**config.mk**
```make
export PLATFORM = asap7
export DESIGN_NAME = spectrum_peak_search
export DESIGN_NICKNAME = d
export VERILOG_FILES = /design/src/rtl/spectrum_peak_search_pkg.sv /design/src/rtl/peak_top2_tracker.sv /design/src/rtl/spectrum_peak_search.sv
export SDC_FILE = /design/constraint.sdc
export NUM_CORES = 1
export LEC_CHECK = 0
export BUFFER_PORTS_ARGS = -buffer_cell BUFx2_ASAP7_75t_R
export CAP_MARGIN = 20
export CELL_PAD_IN_SITES_DETAIL_PLACEMENT = 1
export CELL_PAD_IN_SITES_GLOBAL_PLACEMENT = 2
export CORE_MARGIN = 1.5
export CORE_UTILIZATION = 36
export CORNER = WC
export CTS_CLUSTER_DIAMETER = 50
export DETAILED_ROUTE_END_ITERATION = 6
export GPL_TIMING_DRIVEN = 0
export PLACE_DENSITY = 0.87
export SKIP_LAST_GASP = 1
export SLEW_MARGIN = 25
export SYNTH_ARGS = -nofsm -noshare
export SYNTH_HDL_FRONTEND = slang
export SYNTH_SLANG_ARGS = --single-unit
export TNS_END_PERCENT = 50
```
**constraint.sdc**
```tcl
# times in ps, capacitances in fF
create_clock -name clk -period 740 [get_ports clk]
set_clock_uncertainty 15 [all_clocks]
set_input_delay 74 -clock clk [delete_from_list [all_inputs] [get_ports clk]]
set_output_delay 74 -clock clk [all_outputs]
set_load 2 [all_outputs]
```
**src/rtl/spectrum_peak_search_pkg.sv**
```systemverilog
// Shared definitions for the spectrum peak search block.
//   - Scan geometry and magnitude width constants
//   - Scan FSM state encoding
//   - Peak record type and an empty-record constant
//   - bin_dist(): absolute distance between two bin indices
package spec_pkg;

  localparam int NUM_BINS = 128;
  localparam int ADDR_W   = 8;
  localparam int DATA_W   = 16;
  localparam int RD_LAT   = 1;
  localparam int THRESH   = 64;
  localparam int MIN_SEP  = 3;

  typedef enum logic [1:0] {
    ST_IDLE  = 2'd0,
    ST_READ  = 2'd1,
    ST_DRAIN = 2'd2,
    ST_DONE  = 2'd3
  } state_e;

  typedef struct packed {
    logic [ADDR_W-1:0] bin;
    logic [DATA_W-1:0] mag;
    logic              valid;
  } peak_t;

  localparam peak_t PEAK_EMPTY = '0;

  function automatic logic [ADDR_W-1:0] bin_dist(input logic [ADDR_W-1:0] a,
                                                 input logic [ADDR_W-1:0] b);
    return (a >= b) ? (a - b) : (b - a);
  endfunction

endpackage

```
**src/rtl/peak_top2_tracker.sv**
```systemverilog
// Keeps the two largest accepted peak candidates of a scan.
// Ports:
//   clk, rst       clock, synchronous active-high reset
//   clear          empties both entries (start of a new scan)
//   cand_vld       a candidate is presented this cycle
//   cand_bin/mag   candidate bin index and magnitude
//   p1, p2         largest and second-largest peaks (empty = all zero)
module peak_top2_tracker
  import spec_pkg::*;
(
  input  logic              clk,
  input  logic              rst,
  input  logic              clear,
  input  logic              cand_vld,
  input  logic [ADDR_W-1:0] cand_bin,
  input  logic [DATA_W-1:0] cand_mag,
  output peak_t             p1,
  output peak_t             p2
);

  peak_t p1_q, p1_d;
  peak_t p2_q, p2_d;
  peak_t cand;
  logic  sep_ok;
  logic  beats_p1;
  logic  beats_p2;

  always_comb begin
    p1_d     = p1_q;
    p2_d     = p2_q;
    cand     = '{bin: cand_bin, mag: cand_mag, valid: 1'b1};
    sep_ok   = bin_dist(cand_bin, p1_q.bin) >= ADDR_W'(MIN_SEP);
    // Strict comparisons: on equal magnitude the earlier bin keeps its place.
    beats_p1 = !p1_q.valid || (cand_mag > p1_q.mag);
    beats_p2 = !p2_q.valid || (cand_mag > p2_q.mag);
    if (clear) begin
      p1_d = PEAK_EMPTY;
      p2_d = PEAK_EMPTY;
    end else if (cand_vld) begin
      if (beats_p1) begin
        // A stronger candidate sitting next to p1 replaces it without
        // demoting it, so a single broad tone never fills both slots.
        if (sep_ok || !p1_q.valid) p2_d = p1_q;
        p1_d = cand;
      end else if (beats_p2 && sep_ok) begin
        p2_d = cand;
      end
    end
  end

  always_ff @(posedge clk) begin
    if (rst) begin
      p1_q <= PEAK_EMPTY;
      p2_q <= PEAK_EMPTY;
    end else begin
      p1_q <= p1_d;
      p2_q <= p2_d;
    end
  end

  assign p1 = p1_q;
  assign p2 = p2_q;

endmodule

```
**src/rtl/spectrum_peak_search.sv**
```systemverilog
// Scans the FFT magnitude RAM once per rising edge of start and reports the
// two strongest local maxima above THRESH (DC and last bin excluded).
// Ports:
//   clk, rst             clock, synchronous active-high reset
//   start                write-done level; a rising edge starts one scan
//   rd_en, rd_addr       RAM read request, addresses 0..NUM_BINS-1
//   rd_data              RAM data, valid RD_LAT cycles after rd_en
//   busy                 high from scan start until done
//   done                 one-cycle pulse, result outputs updated
//   peak_cnt             number of peaks found (0..2)
//   peak1_bin/mag        largest peak
//   peak2_bin/mag        second peak
module spectrum_peak_search
  import spec_pkg::*;
(
  input  logic              clk,
  input  logic              rst,
  input  logic              start,
  output logic              rd_en,
  output logic [ADDR_W-1:0] rd_addr,
  input  logic [DATA_W-1:0] rd_data,
  output logic              busy,
  output logic              done,
  output logic [1:0]        peak_cnt,
  output logic [ADDR_W-1:0] peak1_bin,
  output logic [DATA_W-1:0] peak1_mag,
  output logic [ADDR_W-1:0] peak2_bin,
  output logic [DATA_W-1:0] peak2_mag
);

  localparam int DRAIN_W = $clog2(RD_LAT + 2);

  // Control state
  state_e              state_q, state_d;
  logic                start_q;
  logic                start_arm_q, start_arm_d;
  logic                rd_en_q, rd_en_d;
  logic [ADDR_W-1:0]   rd_addr_q, rd_addr_d;
  logic                busy_q, busy_d;
  logic                done_q, done_d;
  logic [DRAIN_W-1:0]  drain_cnt_q, drain_cnt_d;
  logic [1:0]          peak_cnt_q, peak_cnt_d;
  logic [ADDR_W-1:0]   peak1_bin_q, peak1_bin_d, peak2_bin_q, peak2_bin_d;
  logic [DATA_W-1:0]   peak1_mag_q, peak1_mag_d, peak2_mag_q, peak2_mag_d;
  logic                start_edge;
  logic                scan_start;

  // Read-return and window pipeline
  logic [RD_LAT-1:0]   rd_vld_q, rd_vld_d;
  logic                samp_vld;
  logic [ADDR_W-1:0]   samp_idx_q, samp_idx_d;
  logic                win_vld_q, win_vld_d;
  logic [ADDR_W-1:0]   cand_bin_q, cand_bin_d;
  logic [DATA_W-1:0]   m_q [3];
  logic [DATA_W-1:0]   m_d [3];
  logic                cand_vld;
  peak_t               p1, p2;

  // An edge only counts once start has been seen low since reset, so a
  // write-done level still high across a reset does not retrigger a scan.
  assign start_edge = start & ~start_q & start_arm_q;

  always_comb begin
    state_d     = state_q;
    start_arm_d = start_arm_q | ~start;
    rd_en_d     = rd_en_q;
    rd_addr_d   = rd_addr_q;
    busy_d      = busy_q;
    done_d      = 1'b0;
    drain_cnt_d = drain_cnt_q;
    peak_cnt_d  = peak_cnt_q;
    peak1_bin_d = peak1_bin_q;
    peak1_mag_d = peak1_mag_q;
    peak2_bin_d = peak2_bin_q;
    peak2_mag_d = peak2_mag_q;
    scan_start  = 1'b0;
    case (state_q)
      ST_IDLE: begin
        rd_en_d   = 1'b0;
        rd_addr_d = '0;
        if (start_edge) begin
          scan_start = 1'b1;
          busy_d     = 1'b1;
          rd_en_d    = 1'b1;
          state_d    = ST_READ;
        end
      end
      ST_READ: begin
        if (rd_addr_q == ADDR_W'(NUM_BINS - 1)) begin
          rd_en_d     = 1'b0;
          rd_addr_d   = '0;
          drain_cnt_d = '0;
          state_d     = ST_DRAIN;
        end else begin
          rd_addr_d = rd_addr_q + 1'b1;
        end
      end
      ST_DRAIN: begin
        // RD_LAT cycles for the last word plus one cycle to evaluate it.
        if (drain_cnt_q == DRAIN_W'(RD_LAT)) begin
          state_d = ST_DONE;
        end else begin
          drain_cnt_d = drain_cnt_q + 1'b1;
        end
      end
      ST_DONE: begin
        peak_cnt_d  = {1'b0, p1.valid} + {1'b0, p2.valid};
        peak1_bin_d = p1.bin;
        peak1_mag_d = p1.mag;
        peak2_bin_d = p2.bin;
        peak2_mag_d = p2.mag;
        done_d      = 1'b1;
        busy_d      = 1'b0;
        state_d     = ST_IDLE;
      end
      default: state_d = ST_IDLE;
    endcase
  end

  always_ff @(posedge clk) begin
    if (rst) begin
      state_q     <= ST_IDLE;
      start_q     <= 1'b0;
      start_arm_q <= 1'b0;
      rd_en_q     <= 1'b0;
      rd_addr_q   <= '0;
      busy_q      <= 1'b0;
      done_q      <= 1'b0;
      drain_cnt_q <= '0;
      peak_cnt_q  <= '0;
      peak1_bin_q <= '0;
      peak1_mag_q <= '0;
      peak2_bin_q <= '0;
      peak2_mag_q <= '0;
    end else begin
      state_q     <= state_d;
      start_q     <= start;
      start_arm_q <= start_arm_d;
      rd_en_q     <= rd_en_d;
      rd_addr_q   <= rd_addr_d;
      busy_q      <= busy_d;
      done_q      <= done_d;
      drain_cnt_q <= drain_cnt_d;
      peak_cnt_q  <= peak_cnt_d;
      peak1_bin_q <= peak1_bin_d;
      peak1_mag_q <= peak1_mag_d;
      peak2_bin_q <= peak2_bin_d;
      peak2_mag_q <= peak2_mag_d;
    end
  end

  // Read return: rd_en delayed by RD_LAT marks valid rd_data
  always_comb begin
    rd_vld_d[0] = rd_en_q;
    for (int i = 1; i < RD_LAT; i++) rd_vld_d[i] = rd_vld_q[i-1];
  end

  assign samp_vld = rd_vld_q[RD_LAT-1];

  // Window shift: m[0]=m[k-1], m[1]=m[k], m[2]=m[k+1]
  always_comb begin
    samp_idx_d = samp_idx_q;
    if (scan_start)    samp_idx_d = '0;
    else if (samp_vld) samp_idx_d = samp_idx_q + 1'b1;
    // Centre k = newest-1 is valid once samples 0..2 are in, which keeps
    // bin 0 and the last bin out of the candidate set.
    win_vld_d  = samp_vld && (samp_idx_q >= ADDR_W'(2));
    cand_bin_d = samp_vld ? (samp_idx_q - 1'b1) : cand_bin_q;
    m_d[0]     = samp_vld ? m_q[1]  : m_q[0];
    m_d[1]     = samp_vld ? m_q[2]  : m_q[1];
    m_d[2]     = samp_vld ? rd_data : m_q[2];
  end

  always_ff @(posedge clk) begin
    if (rst) begin
      rd_vld_q   <= '0;
      samp_idx_q <= '0;
      win_vld_q  <= 1'b0;
    end else begin
      rd_vld_q   <= rd_vld_d;
      samp_idx_q <= samp_idx_d;
      win_vld_q  <= win_vld_d;
    end
  end

  always_ff @(posedge clk) begin
    cand_bin_q <= cand_bin_d;
    m_q        <= m_d;
  end

  // Candidate evaluation: strict left compare makes plateaus report leftmost
  assign cand_vld = win_vld_q && (m_q[1] > m_q[0]) && (m_q[1] >= m_q[2]) &&
                    (m_q[1] >= DATA_W'(THRESH));

  peak_top2_tracker u_tracker (
    .clk      (clk),
    .rst      (rst),
    .clear    (scan_start),
    .cand_vld (cand_vld),
    .cand_bin (cand_bin_q),
    .cand_mag (m_q[1]),
    .p1       (p1),
    .p2       (p2)
  );

  assign rd_en     = rd_en_q;
  assign rd_addr   = rd_addr_q;
  assign busy      = busy_q;
  assign done      = done_q;
  assign peak_cnt  = peak_cnt_q;
  assign peak1_bin = peak1_bin_q;
  assign peak1_mag = peak1_mag_q;
  assign peak2_bin = peak2_bin_q;
  assign peak2_mag = peak2_mag_q;

endmodule

```
==> results.md, run 1 <==
- Fill cells: 2562
- Critical Path Slowest Stage Cell: DFFHQNx1
- Die Footprint: 542 um2
- # port buffers: 79
- Area contributors post-synth: DFFHQNx1 (36%), OA211x2 (10%), BUFx2 (7.0%)
- Slew HR: 0.582
- Worst skew pair latency: 130 ps
- Fmax: 1.36 GHz
- CP required: 845 ps
- Drt wl/cell: 2.24 um
- Switch share: 0.295
- Hold Path End: m_q[12]
- Final HPWL DP: 2660 um
- Reg2reg setup slack: 3 ps
- Bufs on Longest Clock Path: 2
- Internal power: 0.555 mW
- Final setup vio count: 0
- Area growth syn-to-layout: 15.5%
- Core area: 405 um2
- Logic pwr share: 0.325
- CP Launch Type: flip-flop
- CP Class: reg -> reg
- Tcrit/Tclk final: 0.996
- Predominant post-synthesis flop cell: DFFHQNx1
- Pleak: 2410 nW
- Hold WS: 10.9 ps
- TritonCTS Buffers: 17
- Drt drc: 0
- Mapped cell area: 148 um2
- Hold path start: rd_data[12]
- Reg clk slew, reported paths: 28 ps
- Register area share after synthesis: 0.360
- Synth async-reset ratio: 0
- Reg power frac: 0.377
- Critical Path Max Stage Delay: 92 ps
- Pwr dens: 4620 nW/um2
- Reg2reg path depth: 14
- Vias per cell: 7.03
- YS warnings: 1
- Buf/Inv on CP: 3
- Top-count cell post-synth: DFFHQNx1
- Final Power: 0.790 mW
- Drt pass-1 iters: 4
- Die Ht: 23.3 um
- # IOs: 80
- Final hold vios: 0
- Top-area cell type share of the netlist area: 0.360
- Worst Tran Pin Value: 134 ps
- Final max-slew violation count: 0
- CP top delay family: compound AO/OA/AOI/OAI gates
- Root Buffer: BUFx4
- Critical-path cell list: BUFx2 > NAND2x2 > FAx1 > AO21x1 > AO32x1 > OA211x2 > AO21x1 > XOR2x2 > AND5x2 > AOI221x1 > BUFx6f > BUFx3 > OA211x2 > OA21x2
- Site Rows: 74
- Commonest cells post-synth: DFFHQNx1 (183), INVx1 (145), BUFx2 (142)
- Synth Register Bits: 183
- Final ANT Viol Nets: 0
- Worst R2R End: u_tracker.p2[10]
- Mean Syn Cell Area: 0.124 um2
- Total wire length: 3380 um
- Final net count: 1369
- Worst hold path depth: 4
- First-iteration detailed-routing DRC count: 209
- Tot GR Track Use: 0.0757
- Worst r2r src: u_tracker.p1[17]
- Gr ovfl total: 0
- Die width: 23.3 um
- GP Congestion: 0.585
- Status: finished, final reports clean
- Placed Area: 158 um2
- Syn Nets: 1217
- Critical Path Fanout Max: 5
- N_diodes: 0
- Yosys top cell by area: DFFHQNx1
- Max Cap Violations: 0
- RSZ-0062 raised after global routing: yes
- Finished layout cell area: 171 um2
- Share of post-route cells with drive strength above 1: 0.483
- Synthesized netlist cell count: 1196
- Clock Sinks: 183
- Vias in the first global route: 10100
- Crit path capture type: flip-flop
- Initial Util: 0.366
- Crit path DAT: 842 ps
- CTS tree: done
- Net switching power: 0.233 mW
- Tmin final: 737 ps
- HP Class: in -> reg
- Yosys cell types: 36
- Via count: 10600
- Clk network pwr share: 0.298
- IR drop worst, VDD: 0.00166 V
- H-tree depth: 4
- Largest net degree at the start of global routing: 18
- First-pass GRT wire length: 5230 um
area by class of cell:
| type | count | area [um2] | area share |
|---|---|---|---|
| inverter | 145 | 6.43 | 0.0376 |
| multi-input combinational | 715 | 77.3 | 0.452 |
| timing repair buffer | 133 | 9.97 | 0.0583 |
| tap | 148 | 4.32 | 0.0252 |
| sequential | 183 | 53.4 | 0.312 |
| buffer | 153 | 11.7 | 0.0685 |
| clock inverter | 8 | 1.95 | 0.0114 |
| clock buffer | 24 | 5.96 | 0.0349 |
metrics by stage:
| stage | setup WS (ps) | utilization | std cells | setup TNS, ps |
|---|---|---|---|---|
| 2_1_floorplan | 0.255 | - | 1196 | 0 |
| 3_3_place_gp | -86.4 | 0.391 | 1423 | -1806 |
| 3_5_place_dp | -101 | 0.391 | 1423 | -2117 |
| 4_1_cts | 6.12 | 0.422 | 1509 | 0 |
| 5_1_grt | -9.75 | 0.423 | 1509 | -232 |
| 6_report | 2.74 | 0.423 | 1509 | 0 |
worst reg2reg max path, stage by stage, from the launching register on:
cell	delay (ps)
DFFHQNx1	92
BUFx2	55
NAND2x2	30
FAx1	45
AO21x1	43
AO32x1	50
OA211x2	55
AO21x1	35
XOR2x2	51
AND5x2	49
AOI221x1	38
BUFx6f	43
BUFx3	33
OA211x2	57
OA21x2	38
power by group through the flow:
stage	clock network [mW]	registers [mW]	logic, mW
global placement	0	0.306	0.246
finish	0.236	0.298	0.257
detailed placement	0	0.307	0.249
CTS	0.238	0.298	0.256
global route	0.246	0.300	0.269
floorplan	0	0.304	0.221
layout by cell type, fill, tap and decap left out, drive strengths merged, types with 12 or more instances in the layout:
cell and count:
AO221 13, NAND2 114, AND4 15, DFFHQN 183, OR3 43, BUF 310
AOI22 12, INV 148, AO21 72, AND3 21, AOI21 18, AND2 58
OA211 127, AO22 13, XNOR2 46, NOR2 33, OA21 66, MAJ 15
timing repair:
action                                  in CTS  in global routing
endpoints found under the hold margin       18                  0
resized for setup                           15                  9
cloned                                       3                  0
hold buffers                                35                  0
setup buffers                               16                  0
pin swaps                                    6                  3
endpoints found under the setup margin      25                 43
registers in the layout (all words and copies together) (netlist names), 8 cells and up:
| register | count |
|---|---|
| cand_bin_q | 8 |
| m_q | 48 |
| peak1_bin | 8 |
| peak1_mag | 16 |
| peak2_bin | 8 |
| peak2_mag | 16 |
| rd_addr | 8 |
| samp_idx_q | 8 |
| u_tracker.p1 | 25 |
| u_tracker.p2 | 25 |
worst max path at each step:
| stage | startpoint | end | depth (start not counted) |
|---|---|---|---|
| floorplan | u_tracker.p1[17] | u_tracker.p2[8] | 15 |
| global placement | u_tracker.p1[17] | u_tracker.p2[1] | 15 |
| detailed placement | u_tracker.p1[17] | u_tracker.p2[1] | 15 |
| CTS | u_tracker.p1[17] | u_tracker.p2[5] | 15 |
| global route | u_tracker.p1[17] | u_tracker.p2[11] | 16 |
| finish | u_tracker.p1[17] | u_tracker.p2[10] | 14 |
per-layer routing:
layer	up-vias	GRT usage	wire length [um]
M2	5881	0.179	1510
M1	4294	-	-
M7	-	0	0
M4	79	0.0146	160
M3	360	0.151	1600
M5	0	0.0238	107
M6	0	0	0
cells by family after synthesis:
| kind of cell | count (synthesis) | share of synthesized area |
|---|---|---|
| compound gates | 341 | 0.262 |
| xor+xnor | 50 | 0.0544 |
| fa+ha+maj | 17 | 0.0161 |
| buf+inv | 298 | 0.120 |
| flops | 183 | 0.360 |
| simple gates | 307 | 0.187 |
No activity file was read; power rests on OpenSTA's default activity.
==> run 2: changes to the inputs <==
--- a/config.mk
+++ b/config.mk
@@ -9,6 +9,7 @@
 export CAP_MARGIN = 20
 export CELL_PAD_IN_SITES_DETAIL_PLACEMENT = 1
 export CELL_PAD_IN_SITES_GLOBAL_PLACEMENT = 2
+export CORE_ASPECT_RATIO = 0.6
 export CORE_MARGIN = 1.5
 export CORE_UTILIZATION = 36
 export CORNER = WC
@@ -17,7 +18,7 @@
 export GPL_TIMING_DRIVEN = 0
 export PLACE_DENSITY = 0.87
 export SKIP_LAST_GASP = 1
-export SLEW_MARGIN = 25
+export SLEW_MARGIN = 15
 export SYNTH_ARGS = -nofsm -noshare
 export SYNTH_HDL_FRONTEND = slang
 export SYNTH_SLANG_ARGS = --single-unit
==> run 2 against run 1 <==
Against the previous run: the run now ends with setup timing unresolved; count of clock-buffer cells in the layout decreased by 4; flip-flop and latch count stayed put; critical path depth up 1; core utilization is 0.30 points higher; worst setup slack worse by 9.4 ps; critical endpoint is now u_tracker.p2[24]; largest cell class unchanged.
==> results.md, run 2 (same netlist as run 1, synthesis figures left out) <==
- M4 wire len: 394 um
- Bufs on Longest Clock Path: 2
- Final HPWL DP: 2940 um
- Drt pass-1 iters: 4
- # IOs: 80
- First-iteration detailed-routing DRC count: 275
- Worst r2r src: u_tracker.p1[17]
- Die Ht: 18.7 um
- Largest register FFs: 48
- Commonest non-fill, non-tap cell in the layout: BUFx2
- Drt drc: 0
- Tmin final: 747 ps
- GP Congestion: 0.591
- Final net count: 1372
- CP startpoint: u_tracker.p1[17]
- Gr ovfl total: 0
- Setup ws final: -6.62 ps
- Placed Cells: 1418
- CP required: 831 ps
- Crit path capture type: flip-flop
- # port buffers: 79
- Drt wl/cell: 2.53 um
- Non-filler cells in the finished layout: 1505
- Reg clk slew, reported paths: 21 ps
- Slew HR: 0.602
- M3 wire length: 1490 um
- Largest net degree at the start of global routing: 17
- Most frequent cells in the layout: BUFx2 (269), DFFHQNx1 (181), INVx1 (139), OA211x2 (127), NAND2x1 (112)
- Final ANT Viol Nets: 0
- Share of post-route cells with drive strength above 1: 0.485
- Crit path DAT: 837 ps
- Failing checks: setup timing
- Die width: 29.2 um
- TritonCTS Buffers: 17
- Status: finished with violations
- Area growth syn-to-layout: 15.7%
- Internal power: 0.567 mW
- Total wire length: 3820 um
- RSZ-0062 raised after global routing: yes
- H-tree depth: 4
- Clock Sinks: 183
- Tcrit/Tclk final: 1.01
- M2 wire length: 1870 um
- Fill cells: 2564
- Final hold vios: 0
- Max Cap Violations: 0
- Placed Area: 158 um2
- Switch share: 0.302
- Final max-slew violation count: 0
- CP Class: reg -> reg
- CTS tree: done
- Vias in the first global route: 10100
- Initial Util: 0.368
- Clk network pwr share: 0.312
- Tot GR Track Use: 0.0833
- Worst skew pair latency: 119 ps
- Final setup vio count: 21
- Via count: 11300
- First-pass GRT wire length: 5670 um
- Net switching power: 0.247 mW
- Finished layout cell area: 171 um2
- Core area: 402 um2
- Pleak: 2440 nW
- Vias per cell: 7.53
- Pwr dens: 4770 nW/um2
- Hold path start: rd_data[15]
- Root Buffer: BUFx8
- Fmax: 1.34 GHz
- Worst Tran Pin Value: 127 ps
- Reg power frac: 0.367
- Die Footprint: 546 um2
- Logic pwr share: 0.321
- Site Rows: 57
- CP Launch Type: flip-flop
- N_diodes: 0
- Critical Path Fanout Max: 6
- Largest Register: m_q
- HP Class: in -> reg
- IR drop worst, VDD: 0.00181 V
==> run 2: per-layer routing <==
metal / global-route usage / part of all wire / vias to the layer above
M1: - / - / 4298
M4: 0.0285 / 0.10 / 62
M6: 0 / 0 / 0
M5: 0.0144 / 0.016 / 0
M3: 0.134 / 0.39 / 635
M7: 0 / 0 / -
M2: 0.232 / 0.49 / 6332
==> run 2: area by class of cell <==
class / count / area [um2] / area share
flip-flops and latches: 183 / 53.4 / 0.312
clock inverters: 10 / 1.41 / 0.00826
inverters: 145 / 6.43 / 0.0375
plain buffers: 153 / 11.8 / 0.0686
repair buffers: 136 / 10.2 / 0.0599
multi-input cells: 715 / 77.4 / 0.452
well taps: 143 / 4.17 / 0.0244
clock buffers: 20 / 6.39 / 0.0373
==> run 2: repair_timing <==
item                       in CTS  in global routing
cloned                          2                  1
setup buffers                  17                  4
pin swaps                      11                 10
hold endpoints to repair       18                  1
setup endpoints to repair      25                 30
hold buffers                   32                  1
resized for setup              23                  4
==> run 2: per-stage QoR <==
stage | worst slack [ps] | setup TNS, ps | hold slack (ps) | total power, mW | utilization
floorplan | 0.255 | 0 | 53.5 | 0.525 | -
global route | -32.7 | -663 | 0.941 | 0.839 | 0.426
detailed placement | -90.3 | -1886 | 64.7 | 0.558 | 0.393
finish | -6.62 | -63.2 | 4.92 | 0.817 | 0.426
global placement | -83.2 | -1726 | 63.2 | 0.555 | 0.393
CTS | -5.10 | -40.0 | 0.487 | 0.816 | 0.424
==> run 2: worst paths after layout <==
kind                                         end  depth (start not counted)  slack, ps
worst max-delay path            u_tracker.p2[24]                         15         -7
worst min-delay path                     m_q[15]                          3          5
worst max register to register  u_tracker.p2[24]                         15         -7
worst min register to register       start_arm_q                          1         64
==> run 2: critical path, cell delays in order (launching register included) <==
cell	delay, ps
DFFHQNx1	89
INVx2	26
NAND2x2	19
FAx1	44
INVx1	32
AO221x1	59
AND4x2	43
OR2x2	42
OR5x1	65
AOI21x1	24
AND5x2	64
AOI221x1	31
BUFx3	47
BUFx6f	36
OA211x2	58
OA21x2	38
==> run 2: power groups by stage <==
| stage | Combinational (mW) | Clock, mW | Sequential, mW |
|---|---|---|---|
| 6_report | 0.262 | 0.254 | 0.300 |
| 5_1_grt | 0.273 | 0.265 | 0.301 |
| 4_1_cts | 0.259 | 0.257 | 0.300 |
| 3_5_place_dp | 0.251 | 0 | 0.307 |
| 3_3_place_gp | 0.248 | 0 | 0.307 |
| 2_1_floorplan | 0.221 | 0 | 0.304 |
==> run 3: changes to the inputs <==
--- a/config.mk
+++ b/config.mk
@@ -21,5 +21,7 @@
 export SLEW_MARGIN = 15
 export SYNTH_ARGS = -nofsm -noshare
 export SYNTH_HDL_FRONTEND = slang
+export SYNTH_HIERARCHICAL = 1
+export SYNTH_MINIMUM_KEEP_SIZE = 0
 export SYNTH_SLANG_ARGS = --single-unit
 export TNS_END_PERCENT = 50
==> run 3 against run 2 <==
Against the previous run: the flow still finishes with violations (setup timing); area after synthesis grew 3.9%; worst setup slack gained 1.0 ps; combinational power grew 3%; count of clock-buffer cells in the layout grew 5; first-iteration DRC count grew 8.7%; synthesized cell count grew 5.2%; hold slack lost 0.84 ps; register-to-register slack is essentially flat.
==> results.md, run 3 <==
- Buf/Inv on CP: 2
- Worst skew pair latency: 122 ps
- Commonest non-fill, non-tap cell in the layout: BUFx2
- Pleak: 2530 nW
- Vias in the first global route: 10500
- Yosys cell types: 39
- Tot GR Track Use: 0.0762
- Via count: 11500
- Root Buffer: BUFx8
- Top-area cell type share of the netlist area: 0.347
- Die Footprint: 565 um2
- Total wire length: 3670 um
- Final setup vio count: 5
- Final max-slew violation count: 0
- Sequential cell area: 53.4 um2
- Max Cap Violations: 0
- Crit path capture type: flip-flop
- Reg clk slew, reported paths: 20 ps
- Area contributors post-synth: DFFHQNx1 (35%), OA211x2 (9.1%), BUFx2 (6.5%)
- Die width: 29.7 um
- Yosys top cell by area: DFFHQNx1
- Drt wl/cell: 2.34 um
- Final ANT Viol Nets: 0
- # port buffers: 79
- Final HPWL DP: 2830 um
- Final net count: 1429
- TritonCTS Buffers: 17
- Reg power frac: 0.358
- Register area share after synthesis: 0.347
- Commonest cells post-synth: DFFHQNx1 (183), INVx1 (172), BUFx2 (137)
- Predominant post-synthesis flop cell: DFFHQNx1
- Fill cells: 2707
- Drt pass-1 iters: 4
- Most frequent cells in the layout: BUFx2 (260), DFFHQNx1 (182), INVx1 (163), OA211x2 (120), NAND2x1 (89)
- Initial Util: 0.368
- CP required: 832 ps
- Fmax: 1.34 GHz
- IR drop worst, VDD: 0.00215 V
- Pwr dens: 4810 nW/um2
- Mapped cell area: 154 um2
- Drt drc: 0
- CTS tree: done
- Switch share: 0.296
- Vias per cell: 7.32
- Critical Path Fanout Max: 5
- Net switching power: 0.251 mW
- Final core occ: 0.423
- Die Ht: 19.0 um
- Status: finished with violations
- Final Power: 0.850 mW
- Gr ovfl total: 0
- Worst Tran Pin Value: 152 ps
- Clock Sinks: 183
- Syn Nets: 1279
- Share of post-route cells with drive strength above 1: 0.483
- YS warnings: 33
- First-pass GRT wire length: 5580 um
- Largest Register: m_q
- RSZ-0062 raised after global routing: yes
- Clk network pwr share: 0.323
- Logic pwr share: 0.319
- Tmin final: 746 ps
- First-iteration detailed-routing DRC count: 299
- Critical Path Max Stage Delay: 109 ps
- N_diodes: 0
- Failing checks: setup timing
- Slew HR: 0.526
- H-tree depth: 4
- Area taken by multi-input logic gates: 80.7 um2
- Bufs on Longest Clock Path: 2
- Crit path DAT: 837 ps
- CP Launch Type: flip-flop
- Final hold vios: 0
- Synthesized netlist cell count: 1258
- HP Class: in -> reg
- Site Rows: 58
- Setup ws final: -5.58 ps
- Internal power: 0.596 mW
- Synth async-reset ratio: 0
- Largest net degree at the start of global routing: 17
- Mean Syn Cell Area: 0.122 um2
- Top-count cell post-synth: DFFHQNx1
- Core area: 418 um2
- # IOs: 80
- Critical Path Slowest Stage Cell: DFFHQNx2
- Critical-path cell list: NAND2x2 > FAx1 > MAJx2 > MAJx2 > OA31x2 > AO221x1 > AO31x2 > OR5x1 > OA31x2 > BUFx6f > BUFx3 > OA211x2 > OA21x2
- Tcrit/Tclk final: 1.01
- Synth Register Bits: 183
- CP Class: reg -> reg
- Largest register FFs: 48
- CP top delay family: compound AO/OA/AOI/OAI gates
- GP Congestion: 0.585
- Area growth syn-to-layout: 14.8%
run 3: repair_timing:
item                       in CTS  in global routing
hold buffers                   31                  1
resized for setup               5                 16
pin swaps                       2                 10
setup buffers                   7                 11
setup endpoints to repair      35                 44
gates cloned                    0                  3
hold endpoints to repair       18                  1
run 3: per-stage QoR:
| stage | cells | setup WS, ps | TNS (ps) | cell area (um2) | hold WS, ps |
|---|---|---|---|---|---|
| 2_1_floorplan | 1258 | 35.5 | 0 | 154 | 53.5 |
| 3_3_place_gp | 1483 | -24.4 | -548 | 164 | 63.0 |
| 3_5_place_dp | 1483 | -32.1 | -726 | 164 | 65.1 |
| 4_1_cts | 1553 | 0.396 | 0 | 175 | 0.644 |
| 5_1_grt | 1567 | -18.1 | -99.2 | 177 | 0.428 |
| 6_report | 1567 | -5.58 | -12.3 | 177 | 4.08 |
run 3: final cells by class:
| cell class | count | share of cell area |
|---|---|---|
| Buffer | 152 | 0.0688 |
| Inverter | 178 | 0.0454 |
| Sequential cell | 183 | 0.302 |
| Clock inverter | 7 | 0.00528 |
| Timing Repair Buffer | 132 | 0.0558 |
| Multi-Input combinational cell | 744 | 0.457 |
| Tap cell | 146 | 0.0241 |
| Clock buffer | 25 | 0.0417 |
run 3: logic make-up after synthesis:
kind of cell               after synthesis  synth area share
AOI/OAI and AO/OA                      338             0.251
xor gates and xnor gates                63            0.0661
adders and majority gates               21            0.0189
buffers and inverters                  331             0.129
DFF                                    183             0.347
and+or+nand+nor                        322             0.188
run 3: tightest hold or removal path, delay by kind of cell:
kind	cells	cell delay, ps
AOI/OAI and AO/OA	1	28
buffers and inverters	2	49
run 3: path summary, 6_finish.rpt:
| path | from | endpoint | slack, ps | cells after the start |
|---|---|---|---|---|
| min reg2reg | start_arm_q | start_arm_q | 64 | 1 |
| min | rd_data[11] | m_q[11] | 4 | 3 |
| max reg2reg | u_tracker/p1[17] | u_tracker/p2[24] | -6 | 13 |
| max | u_tracker/p1[17] | u_tracker/p2[24] | -6 | 13 |
run 3: power by group through the flow:
| stage | Combinational [mW] | Sequential [mW] | Clock (mW) |
|---|---|---|---|
| 2_1_floorplan | 0.232 | 0.307 | 0 |
| 3_3_place_gp | 0.258 | 0.311 | 0 |
| 3_5_place_dp | 0.261 | 0.312 | 0 |
| 4_1_cts | 0.266 | 0.304 | 0.277 |
| 5_1_grt | 0.284 | 0.306 | 0.286 |
| 6_report | 0.271 | 0.304 | 0.275 |
run 3: per-layer routing:
layer	routed length, um	GRT usage	part of all wire	up-vias
M5	73	0.0144	0.020	0
M1	-	-	-	4461
M7	0	0	0	-
M3	1550	0.133	0.42	532
M6	0	0	0	0
M2	1760	0.205	0.48	6406
M4	282	0.0202	0.077	79
